### config.mk
export PLATFORM = asap7
export DESIGN_NAME = ifu
export DESIGN_NICKNAME = d
export VERILOG_FILES = /design/src/rtl/npc_pkg.sv /design/src/rtl/ifu.sv
export SDC_FILE = /design/constraint.sdc
export NUM_CORES = 1
export LEC_CHECK = 0
export BUFFER_PORTS_ARGS = -buffer_cell BUFx4_ASAP7_75t_R
export CAP_MARGIN = 0
export CORE_MARGIN = 2
export CORE_UTILIZATION = 48
export CORNER = TC
export CTS_BUF_LIST = BUFx16f_ASAP7_75t_R
export CTS_CLUSTER_DIAMETER = 15
export DETAILED_ROUTE_END_ITERATION = 6
export GPL_TIMING_DRIVEN = 0
export PLACE_DENSITY = 0.81
export SYNTH_ARGS = -nofsm -noshare
export SYNTH_HDL_FRONTEND = slang
export SYNTH_SLANG_ARGS = --single-unit
### constraint.sdc
# times in ps, capacitances in fF
create_clock -name clk -period 320 [get_ports clk]
set_input_delay 64 -clock clk [delete_from_list [all_inputs] [get_ports clk]]
set_output_delay 64 -clock clk [all_outputs]
set_load 5 [all_outputs]
### src/rtl/npc_pkg.sv
// Shared types and constants for the npc core front end.
package npc_pkg;

  // PC loaded when the core comes out of reset.
  localparam logic [31:0] RESET_PC_DEFAULT = 32'h8000_0000;

  // addi x0, x0, 0 -- bubble instruction for downstream stages.
  localparam logic [31:0] INST_NOP = 32'h0000_0013;

  // Fetch unit states.
  typedef enum logic [1:0] {
    S_REQ   = 2'd0,
    S_WAIT  = 2'd1,
    S_HOLD  = 2'd2,
    S_FAULT = 2'd3
  } ifu_state_t;

  // Instruction addresses must be word aligned.
  function automatic logic is_misaligned(input logic [31:0] addr);
    return (addr[1:0] != 2'b00);
  endfunction

endpackage

### src/rtl/ifu.sv
// Instruction fetch unit: owns the architectural PC, fetches one word at a
// time from instruction memory and hands it to execute, which returns the
// successor PC on acceptance.
module ifu
  import npc_pkg::*;
#(
  parameter logic [31:0] RESET_PC = RESET_PC_DEFAULT
) (
  input  logic        clk,
  input  logic        rst_n,
  output logic        imem_req_valid,
  input  logic        imem_req_ready,
  output logic [31:0] imem_req_addr,
  input  logic        imem_rsp_valid,
  input  logic [31:0] imem_rsp_data,
  input  logic        imem_rsp_err,
  output logic        inst_valid,
  input  logic        inst_ready,
  output logic [31:0] inst,
  output logic [31:0] inst_pc,
  input  logic [31:0] next_pc,
  output logic        fetch_fault
);

  ifu_state_t  state_q, state_d;
  logic [31:0] pc_q, pc_d;
  logic [31:0] inst_q, inst_d;

  // State, PC and instruction registers.
  always_ff @(posedge clk or negedge rst_n) begin
    if (!rst_n) begin
      state_q <= S_REQ;
      pc_q    <= RESET_PC;
      inst_q  <= 32'h0000_0000;
    end else begin
      state_q <= state_d;
      pc_q    <= pc_d;
      inst_q  <= inst_d;
    end
  end

  // Next-state, next-PC and instruction capture.
  always_comb begin
    state_d = state_q;
    pc_d    = pc_q;
    inst_d  = inst_q;
    case (state_q)
      S_REQ: begin
        // Request stays up with a stable address until memory takes it.
        if (imem_req_ready) begin
          state_d = S_WAIT;
        end else begin
          state_d = S_REQ;
        end
      end
      S_WAIT: begin
        if (imem_rsp_valid) begin
          if (imem_rsp_err) begin
            // pc keeps the address whose fetch failed.
            state_d = S_FAULT;
          end else begin
            inst_d  = imem_rsp_data;
            state_d = S_HOLD;
          end
        end else begin
          state_d = S_WAIT;
        end
      end
      S_HOLD: begin
        // next_pc is only meaningful on the accepting cycle.
        if (inst_ready) begin
          pc_d    = next_pc;
          state_d = is_misaligned(next_pc) ? S_FAULT : S_REQ;
        end else begin
          state_d = S_HOLD;
        end
      end
      S_FAULT: begin
        state_d = S_FAULT;
      end
      default: begin
        state_d = S_REQ;
      end
    endcase
  end

  // Handshake and status outputs decoded from state only.
  always_comb begin
    imem_req_valid = 1'b0;
    inst_valid     = 1'b0;
    fetch_fault    = 1'b0;
    case (state_q)
      // Reset parks the FSM in S_REQ, so the request is masked while held.
      S_REQ:   imem_req_valid = rst_n;
      S_WAIT:  imem_req_valid = 1'b0;
      S_HOLD:  inst_valid     = 1'b1;
      S_FAULT: fetch_fault    = 1'b1;
      default: imem_req_valid = 1'b0;
    endcase
  end

  assign imem_req_addr = pc_q;
  assign inst          = inst_q;
  assign inst_pc       = pc_q;

endmodule

-- After elaboration in Yosys (flattened, before gate mapping)
Index checks and enable logic that the tools add are counted.
- bits in writable memories: 0
- ROM bits: 0
- memories kept: 0
- output and inout bits: 99
- flip-flop bits (word level): 66
- word-level logic and storage cells: 20
- latch bits: 0
- shifts and indexed selects: 0
- add/subtract/negate cells: 0
- multiply operators: 0
- reduce and logical (&&, ||, !) cells: 4
- muxes and demuxes: 9
- bitwise gates (word level): 1
- div/mod/pow operators: 0
- equal/unequal tests: 3
- $lt $le $gt $ge: 0
- operators with widths (operator ; number):
    2-bit case mux with 4 select lines ; 1
    2-bit 2-to-1 mux ; 3
    1-bit 2-to-1 mux ; 5
    2-bit equality test, second input constant ; 2
    3-bit AND reduction ; 1
    2-bit by 1-bit equality test with 1-bit output, second input constant ; 1
    2-bit zero test ; 1
    2-bit AND reduction ; 1
    2-bit nonzero test ; 1
    1-bit NOT ; 1

-- Logic depth before layout (Yosys ltp)
Gate-level depths: netlist of run 1.
- depth after elaboration: 4
- depth in mapped cells: 4
- depth with buffers taken out: 3

-- Worst setup path before layout of run 1
OpenSTA, ideal clock, no wires.
- kind: register -> output
- start: reg state_q[1]
- end: out imem_req_valid
- data required time: 256.0 ps
- arrival time: 190.7 ps
- buffers on the path: 2
- slack: 65.3 ps
- stages on the path, launching flop included: 4
- cells stage by stage: DFFASRHQNx1 -> BUFx2 -> BUFx2 -> AND3x1
- word-level cells in the longest chain between the ends: 2
- ends and longest elaborated chain (element ; line ; source):
    start, declared ; ifu.sv:25 ; ifu_state_t state_q, state_d;
    start signal, assigned ; ifu.sv:36 ; state_q <= state_d;
    2-bit zero test ; ifu.sv:92 ; case (state_q)
    1-bit 2-to-1 mux ; ifu.sv:92 ;
    end, declared ; ifu.sv:11 ; output logic imem_req_valid,
No other way between the ends.

-- Final worst setup path of run 1
Same ends and word-level chain as after synthesis.

==> results of run 1 <==
==> repair_timing <==
action	in CTS	in global routing
setup buffers	1	0
hold buffers	0	0
setup endpoints to repair	2	0
==> cell families after synthesis <==
logic type | count (synthesis)
buffers and inverters | 126
AOI/OAI and AO/OA | 68
DFF | 66
other | 1
and+or+nand+nor | 71
==> registers in the layout (all words and copies together), names as in the netlist <==
signal / cells
imem_req_addr: 32
inst: 32
state_q: 2
==> power breakdown <==
| part | internal, mW | switching [mW] |
|---|---|---|
| logic | 0.284 | 0.333 |
| registers | 0.297 | 0.0196 |
| clock network | 0.197 | 0.104 |
==> metal layers <==
metal,vias to the layer above,track usage [%]
M7,-,0
M2,2072,15.6
M1,1497,-
M3,291,15.6
M4,131,4.00
M5,2,6.39
M6,0,0
==> worst max-delay path, stage by stage (launching register included) <==
cell         delay, ps
DFFASRHQNx1         56
BUFx2               35
BUFx2               38
AND3x1              29
BUFx4               30
==> cell usage after synthesis (all sizes together) <==
cell type | number | area (µm²)
TIEHI | 1 | 0.0437
AO22 | 1 | 0.131
OR4 | 1 | 0.117
INV | 69 | 3.05
AND2 | 1 | 0.0875
AND5 | 32 | 3.73
NOR2 | 2 | 0.175
NAND2 | 1 | 0.146
BUF | 57 | 4.37
AND3 | 1 | 0.0875
OR3 | 33 | 2.89
DFFASRHQN | 66 | 25.0
OA211 | 1 | 0.117
AOI21 | 1 | 0.117
AO21 | 33 | 2.89
OA21 | 32 | 3.27
==> layout make-up <==
| cell class | count | area, µm² | share of cell area [%] |
|---|---|---|---|
| multi-input combinational | 139 | 13.7 | 19.2 |
| tie | 66 | 2.89 | 4.03 |
| clock inverter | 6 | 0.335 | 0.469 |
| timing repair buffer | 169 | 17.2 | 24.1 |
| tap | 70 | 2.04 | 2.85 |
| clock buffer | 9 | 2.89 | 4.03 |
| buffer | 57 | 4.37 | 6.11 |
| inverter | 69 | 3.05 | 4.26 |
| sequential | 66 | 25.0 | 35.0 |
==> worst paths after layout <==
kind,startpoint,to,slack [ps],cells past startpoint
setup reg to reg,state_q[0],inst[5],86,4
hold / removal,rst_n,imem_req_addr[5],42,1
setup / recovery,state_q[1],imem_req_valid,20,4
hold reg to reg,inst[0],inst[0],59,1
max in group asynchronous,rst_n,imem_req_addr[31],183,1
min in group clk,inst[0],inst[0],59,1
==> per-stage QoR <==
stage	setup slack, ps	utilization [%]
final	20.4	77.9
after floorplan	65.3	-
after CTS	18.1	77.9
after global placement	37.6	74.3
after detailed placement	37.0	74.3
after global routing	10.5	77.9
==> flow_summary.toml, run 1 <==
[global_route]
grt_use_total_pct = 8.37
grt_start_max_net_pins = 68
gr-total-overflow = 0
grt_pass1_vias = 3858
grt_pass1_wl_um = 2070

[critical_path]
critical_path_arrival_ps = 236
crit_required_ps = 256
critPathLaunchType = "flop"
crit_type = "reg -> out"
crit_fanout = 10
cp-end-kind = "primary output"

[clocking]
cts_resized = 0
cts_sinks = 66
cts_max_path_buffers = 2
clk_pin_slew_worst_paths_ps = 10
clkLatencyLatePin_ps = 45
numCtsBuffers = 9
cts.root.buffer_cell = "BUFx16f"
htree_levels = 3
cts_tree = "done"

[die]
die_w_um = 13.8
start_util_pct = 50.3
dieArea_um2 = 191
row_count = 35
fp.dieH_um = 13.8
ios = 169
core_um2 = 91.9

[drt]
drtPass1Iterations = 4
drt_first_iter_violations = 130
vias_per_cell = 6.13
drc = 0
ant_nets = 0
routed_wl_um = 1340
vias = 3993
m4_length_um = 144
wl_per_cell_um = 2.06
wl_m3_um = 603
m2_length_um = 429

[timing]
slew_headroom_pct = 43.7
skew_ps = 2.53
post-route-min-period_ps = 300
fmax_mhz = 3340
rsz0062_at_grt = "false"
hold_viol_final = 0
fin_hold_ws_ps = 41.8
fin_crit_sh_pct = 93.6
fin_setup_tns_ps = 0
maxSlewViolCount = 0
finalSetupViolCount = 0
worstMarginPinSlew_ps = 180

[synth]
synthSimpleGateAreaFrac_pct = 15.6
synth.distinct_cells = 18
synth_warnings = 1
synth_compound_area_share_pct = 14.1
synth_xor_area_share_pct = 0
synthCells = 332
synth-seq-area-share_pct = 54.1
ys_seq_elements = 66
synthAdderAreaFrac_pct = 0
syn_area_per_cell_um2 = 0.139
synth_comb_area_leader = "buffers and inverters"
netlist_area_um2 = 46.2

[power]
power.density_mw_per_mm2 = 17200
p_total_mw = 1.23
p_leak_nw = 60.1
ir_drop_mv = 6.51

[place]
gp_congestion = 0.560
dpl_cell_area_um2 = 68.3
dp_cells = 635
dp_hpwl_um = 1090
port_buffers = 168

[layout]
final_area_um2 = 71.6
area_growth_pct = 54.8
fin_nets = 647
layout.cells.non_filler = 651
diodes = 0
final_common_cell = "BUFx4"
layout_common_cells = "168 x BUFx4, 69 x INVx1, 66 x DFFASRHQNx1, 66 x TIEHIx1, 54 x BUFx2"
fillers = 477
drive_gt1_share_pct = 47.7

[job]
maxCapViolCount = 0

[min_path]
worst_hold_path_type = "in -> async"

[run_status]
status = "finished clean"
Note: power is estimated with default switching activity, not from simulation.
==> run 2, diff against run 1 <==
--- a/config.mk
+++ b/config.mk
@@ -7,14 +7,14 @@
 export LEC_CHECK = 0
 export BUFFER_PORTS_ARGS = -buffer_cell BUFx4_ASAP7_75t_R
 export CAP_MARGIN = 0
-export CORE_MARGIN = 2
+export CORE_MARGIN = 1
 export CORE_UTILIZATION = 48
 export CORNER = TC
-export CTS_BUF_LIST = BUFx16f_ASAP7_75t_R
 export CTS_CLUSTER_DIAMETER = 15
 export DETAILED_ROUTE_END_ITERATION = 6
 export GPL_TIMING_DRIVEN = 0
 export PLACE_DENSITY = 0.81
+export SKIP_CTS_REPAIR_TIMING = 1
 export SYNTH_ARGS = -nofsm -noshare
 export SYNTH_HDL_FRONTEND = slang
 export SYNTH_SLANG_ARGS = --single-unit
==> flow_summary.toml, run 2 (synthesis results as in run 1) <==
[clocking]
cts_tree = "done"
htree_levels = 3
numCtsBuffers = 9
cts_max_path_buffers = 2
clk_pin_slew_worst_paths_ps = 34
cts.root.buffer_cell = "BUFx2"
cts_sinks = 66
clkLatencyLatePin_ps = 62

[timing]
finalSetupViolCount = 0
maxSlewViolCount = 0
fin_setup_tns_ps = 0
skew_ps = 5.18
fin_crit_sh_pct = 96.6
fmax_mhz = 3230
post-route-min-period_ps = 309
hold_viol_final = 0
worstMarginPinSlew_ps = 185
rsz0062_at_grt = "false"
slew_headroom_pct = 42.1
setup_ws_ps = 10.8

[die]
die_w_um = 11.8
ios = 169
fp.dieH_um = 11.8
dieArea_um2 = 140
start_util_pct = 48.7
row_count = 36
core_um2 = 95.0

[drt]
vias = 3977
drtPass1Iterations = 4
m4_length_um = 127
wl_per_cell_um = 1.74
vias_per_cell = 6.06
m2_length_um = 360
drc = 0
wl_m3_um = 528
ant_nets = 0
routed_wl_um = 1140
drt_first_iter_violations = 84

[min_path]
worst_hold_path_type = "in -> async"

[global_route]
grt_start_max_net_pins = 68
grt_pass1_vias = 3830
grt_use_total_pct = 10.1
grt_pass1_wl_um = 1800
gr-total-overflow = 0

[power]
power.density_mw_per_mm2 = 15400
ir_drop_mv = 5.06
p_leak_nw = 57.5
p_total_mw = 1.08

[place]
dpl_cell_area_um2 = 68.3
gp_congestion = 0.531
port_buffers = 168
post-place-ws_ps = 38.2
dp_hpwl_um = 905

[run_status]
status = "finished clean"

[layout]
final_area_um2 = 70.1
diodes = 0
final_common_cell = "BUFx4"
layout_common_cells = "168 x BUFx4, 67 x INVx1, 66 x DFFASRHQNx1, 66 x TIEHIx1, 62 x BUFx2"
post-route-util_pct = 73.8
fin_nets = 649
drive_gt1_share_pct = 48.3
area_growth_pct = 51.7

[critical_path]
crit_type = "reg -> out"
crit_fanout = 4
critical_path_arrival_ps = 245
critPathLaunchType = "flop"
crit_required_ps = 256
cp-end-kind = "primary output"

[job]
maxCapViolCount = 0
## run 2: layout make-up
type                    instances  area, µm²
clock inverters                 3      0.248
well taps                      72       2.10
tie cells                      66       2.89
multi-input cells             139       13.7
repair buffers                172       17.5
plain buffers                  56       4.32
flip-flops and latches         66       25.0
fillers                       512       24.9
inverters                      69       3.05
clock buffers                  13       1.28
## run 2: worst paths after layout
kind	to	cells past startpoint	start	slack [ps]
min reg2reg	inst[0]	1	inst[0]	57
max	inst_valid	5	state_q[1]	11
max reg2reg	inst[29]	4	state_q[0]	79
min	inst[10]	1	rst_n	15
max in group asynchronous	imem_req_addr[31]	1	rst_n	205
min in group clk	state_q[0]	3	imem_req_ready	42
## run 2: metal layers
layer  part of all wire (%)  GRT usage [%]
M5                       11           6.81
M4                       11           3.63
M6                        0              0
M7                        0              0
M3                       46           19.1
M2                       31           20.7
## run 2: through the flow
| stage | hold slack [ps] | cells |
|---|---|---|
| after floorplan | 37.3 | 397 |
| after global placement | 59.2 | 637 |
| after detailed placement | 58.1 | 637 |
| after CTS | 27.5 | 653 |
| after global routing | 18.6 | 656 |
| final | 14.9 | 656 |
## run 2: report_power, final
group          switching, mW  total (mW)  internal, mW
logic                  0.328       0.611         0.284
registers             0.0190       0.313         0.294
clock network         0.0856       0.155        0.0694
total                  0.432        1.08         0.646
## run 2: critical path, cell delays in order, from the launching register on
cell,delay (ps)
DFFASRHQNx1,77
BUFx3,29
BUFx3,18
INVx2,9
AND2x2,19
BUFx4,29
==> run 3, diff against run 2 <==
--- a/config.mk
+++ b/config.mk
@@ -5,6 +5,7 @@
 export SDC_FILE = /design/constraint.sdc
 export NUM_CORES = 1
 export LEC_CHECK = 0
+export ABC_AREA = 1
 export BUFFER_PORTS_ARGS = -buffer_cell BUFx4_ASAP7_75t_R
 export CAP_MARGIN = 0
 export CORE_MARGIN = 1
@@ -13,7 +14,7 @@
 export CTS_CLUSTER_DIAMETER = 15
 export DETAILED_ROUTE_END_ITERATION = 6
 export GPL_TIMING_DRIVEN = 0
-export PLACE_DENSITY = 0.81
+export PLACE_DENSITY = 0.77
 export SKIP_CTS_REPAIR_TIMING = 1
 export SYNTH_ARGS = -nofsm -noshare
 export SYNTH_HDL_FRONTEND = slang
==> flow_summary.toml, run 3 <==
[synth]
synth-seq-area-share_pct = 38.3
syn_area_per_cell_um2 = 0.163
ys_seq_elements = 66
synth.distinct_cells = 24
ys.flop_type = "DFFASRHQNx1"
synth_most_common_cell = "NAND2x2"
synth_common_cells = "91 x NAND2x2, 67 x INVx1, 66 x DFFASRHQNx1, 41 x BUFx2, 33 x OAI21x1"
netlist_area_um2 = 65.4
synthArstFlopShare_pct = 100
yosys.area.top_type = "DFFASRHQNx1"
synth_warnings = 1
synth_area_leaders = "DFFASRHQNx1 38%, NAND2x2 20%, NAND3x2 14%"
synthCells = 400
synth.top_cell.area_share_pct = 38.3

[clocking]
numCtsBuffers = 9
cts.root.buffer_cell = "BUFx4"
clkLatencyLatePin_ps = 60
cts_sinks = 66
clk_pin_slew_worst_paths_ps = 20
cts_tree = "done"
cts_max_path_buffers = 2
htree_levels = 3

[drt]
drc = 0
vias = 4224
wl_m3_um = 585
drtPass1Iterations = 3
m2_length_um = 428
m4_length_um = 124
routed_wl_um = 1260
vias_per_cell = 5.81
drt_first_iter_violations = 85
wl_per_cell_um = 1.73
ant_nets = 0

[layout]
drive_gt1_share_pct = 56.8
area_growth_pct = 36.0
post-route-util_pct = 67.6
final_area_um2 = 88.9
layout_common_cells = "175 x BUFx4, 91 x NAND2x2, 67 x INVx1"
diodes = 0
layout.cells.non_filler = 727
fin_nets = 711
final_common_cell = "BUFx4"

[place]
dp_hpwl_um = 1010
gp_congestion = 0.540
dpl_cell_area_um2 = 87.6
port_buffers = 166
dp_cells = 715
post-place-ws_ps = 32.9

[timing]
fin_crit_sh_pct = 94.3
maxSlewViolCount = 0
post-route-min-period_ps = 302
setup_ws_ps = 18.3
skew_ps = 3.31
hold_viol_final = 0
fmax_mhz = 3310
fin_setup_tns_ps = 0
finalSetupViolCount = 0
rsz0062_at_grt = "false"
worstMarginPinSlew_ps = 193
fin_hold_ws_ps = 23.6
slew_headroom_pct = 39.6

[critical_path]
crit_type = "reg -> out"
crit_required_ps = 256
critPathLaunchType = "flop"
crit_fanout = 15
r2r_start = "state_q[0]"
critical_path_arrival_ps = 238
cp-startpoint = "state_q[0]"
cp-end-kind = "primary output"

[job]
maxCapViolCount = 0

[global_route]
grt_start_max_net_pins = 68
grt_use_total_pct = 8.58
gr-total-overflow = 0
grt_pass1_vias = 4312
grt_pass1_wl_um = 2030

[die]
fp.dieH_um = 13.7
row_count = 42
dieArea_um2 = 187
start_util_pct = 49.7
ios = 169
die_w_um = 13.7
core_um2 = 132

[power]
power.density_mw_per_mm2 = 22400
ir_drop_mv = 10.2
p_leak_nw = 68.3
p_total_mw = 1.99

[min_path]
worst_hold_path_type = "in -> async"

[run_status]
status = "finished clean"
run 3: worst max-delay path, stage by stage (launching register included):
cell         delay [ps]
DFFASRHQNx1          63
BUFx6f               27
INVx4                14
NOR2x2               27
BUFx4                43
run 3: logic make-up after synthesis:
kind of cell / synth area share [%]
other cells: 0.0669
simple gates: 36.8
buf+inv: 14.0
flops: 38.3
compound gates: 10.8
run 3: per-layer routing:
metal  share of wire, %  vias up  track usage [%]
M7                    0        -                0
M6                    0        2                0
M5                  9.6        2             4.82
M4                  9.8      116             3.29
M3                   46      276             16.4
M2                   34     2260             18.0
M1                    -     1568                -
run 3: report_power, final:
part,internal [mW],switching [mW],total [mW]
logic,0.588,0.775,1.36
registers,0.418,0.0529,0.471
clock network,0.0774,0.0795,0.157
total,1.08,0.908,1.99
run 3: path summary, 6_finish.rpt:
kind                       slack, ps  depth (start not counted)                end
max in group asynchronous        214                          1  imem_req_addr[31]
hold reg to reg                   67                          3           inst[21]
min in group clk                  29                          3  imem_req_addr[26]
setup reg to reg                  78                          6   imem_req_addr[4]
hold / removal                    24                          1            inst[5]
setup / recovery                  18                          4         inst_valid
run 3: cell type report:
| type | instances | area [µm²] |
|---|---|---|
| buffer | 57 | 5.99 |
| inverter | 69 | 3.11 |
| sequential | 66 | 25.0 |
| clock buffer | 13 | 1.41 |
| fill | 656 | 42.7 |
| timing repair buffer | 166 | 16.9 |
| tie | 66 | 2.89 |
| multi-input combinational | 206 | 31.1 |
| tap | 84 | 2.45 |
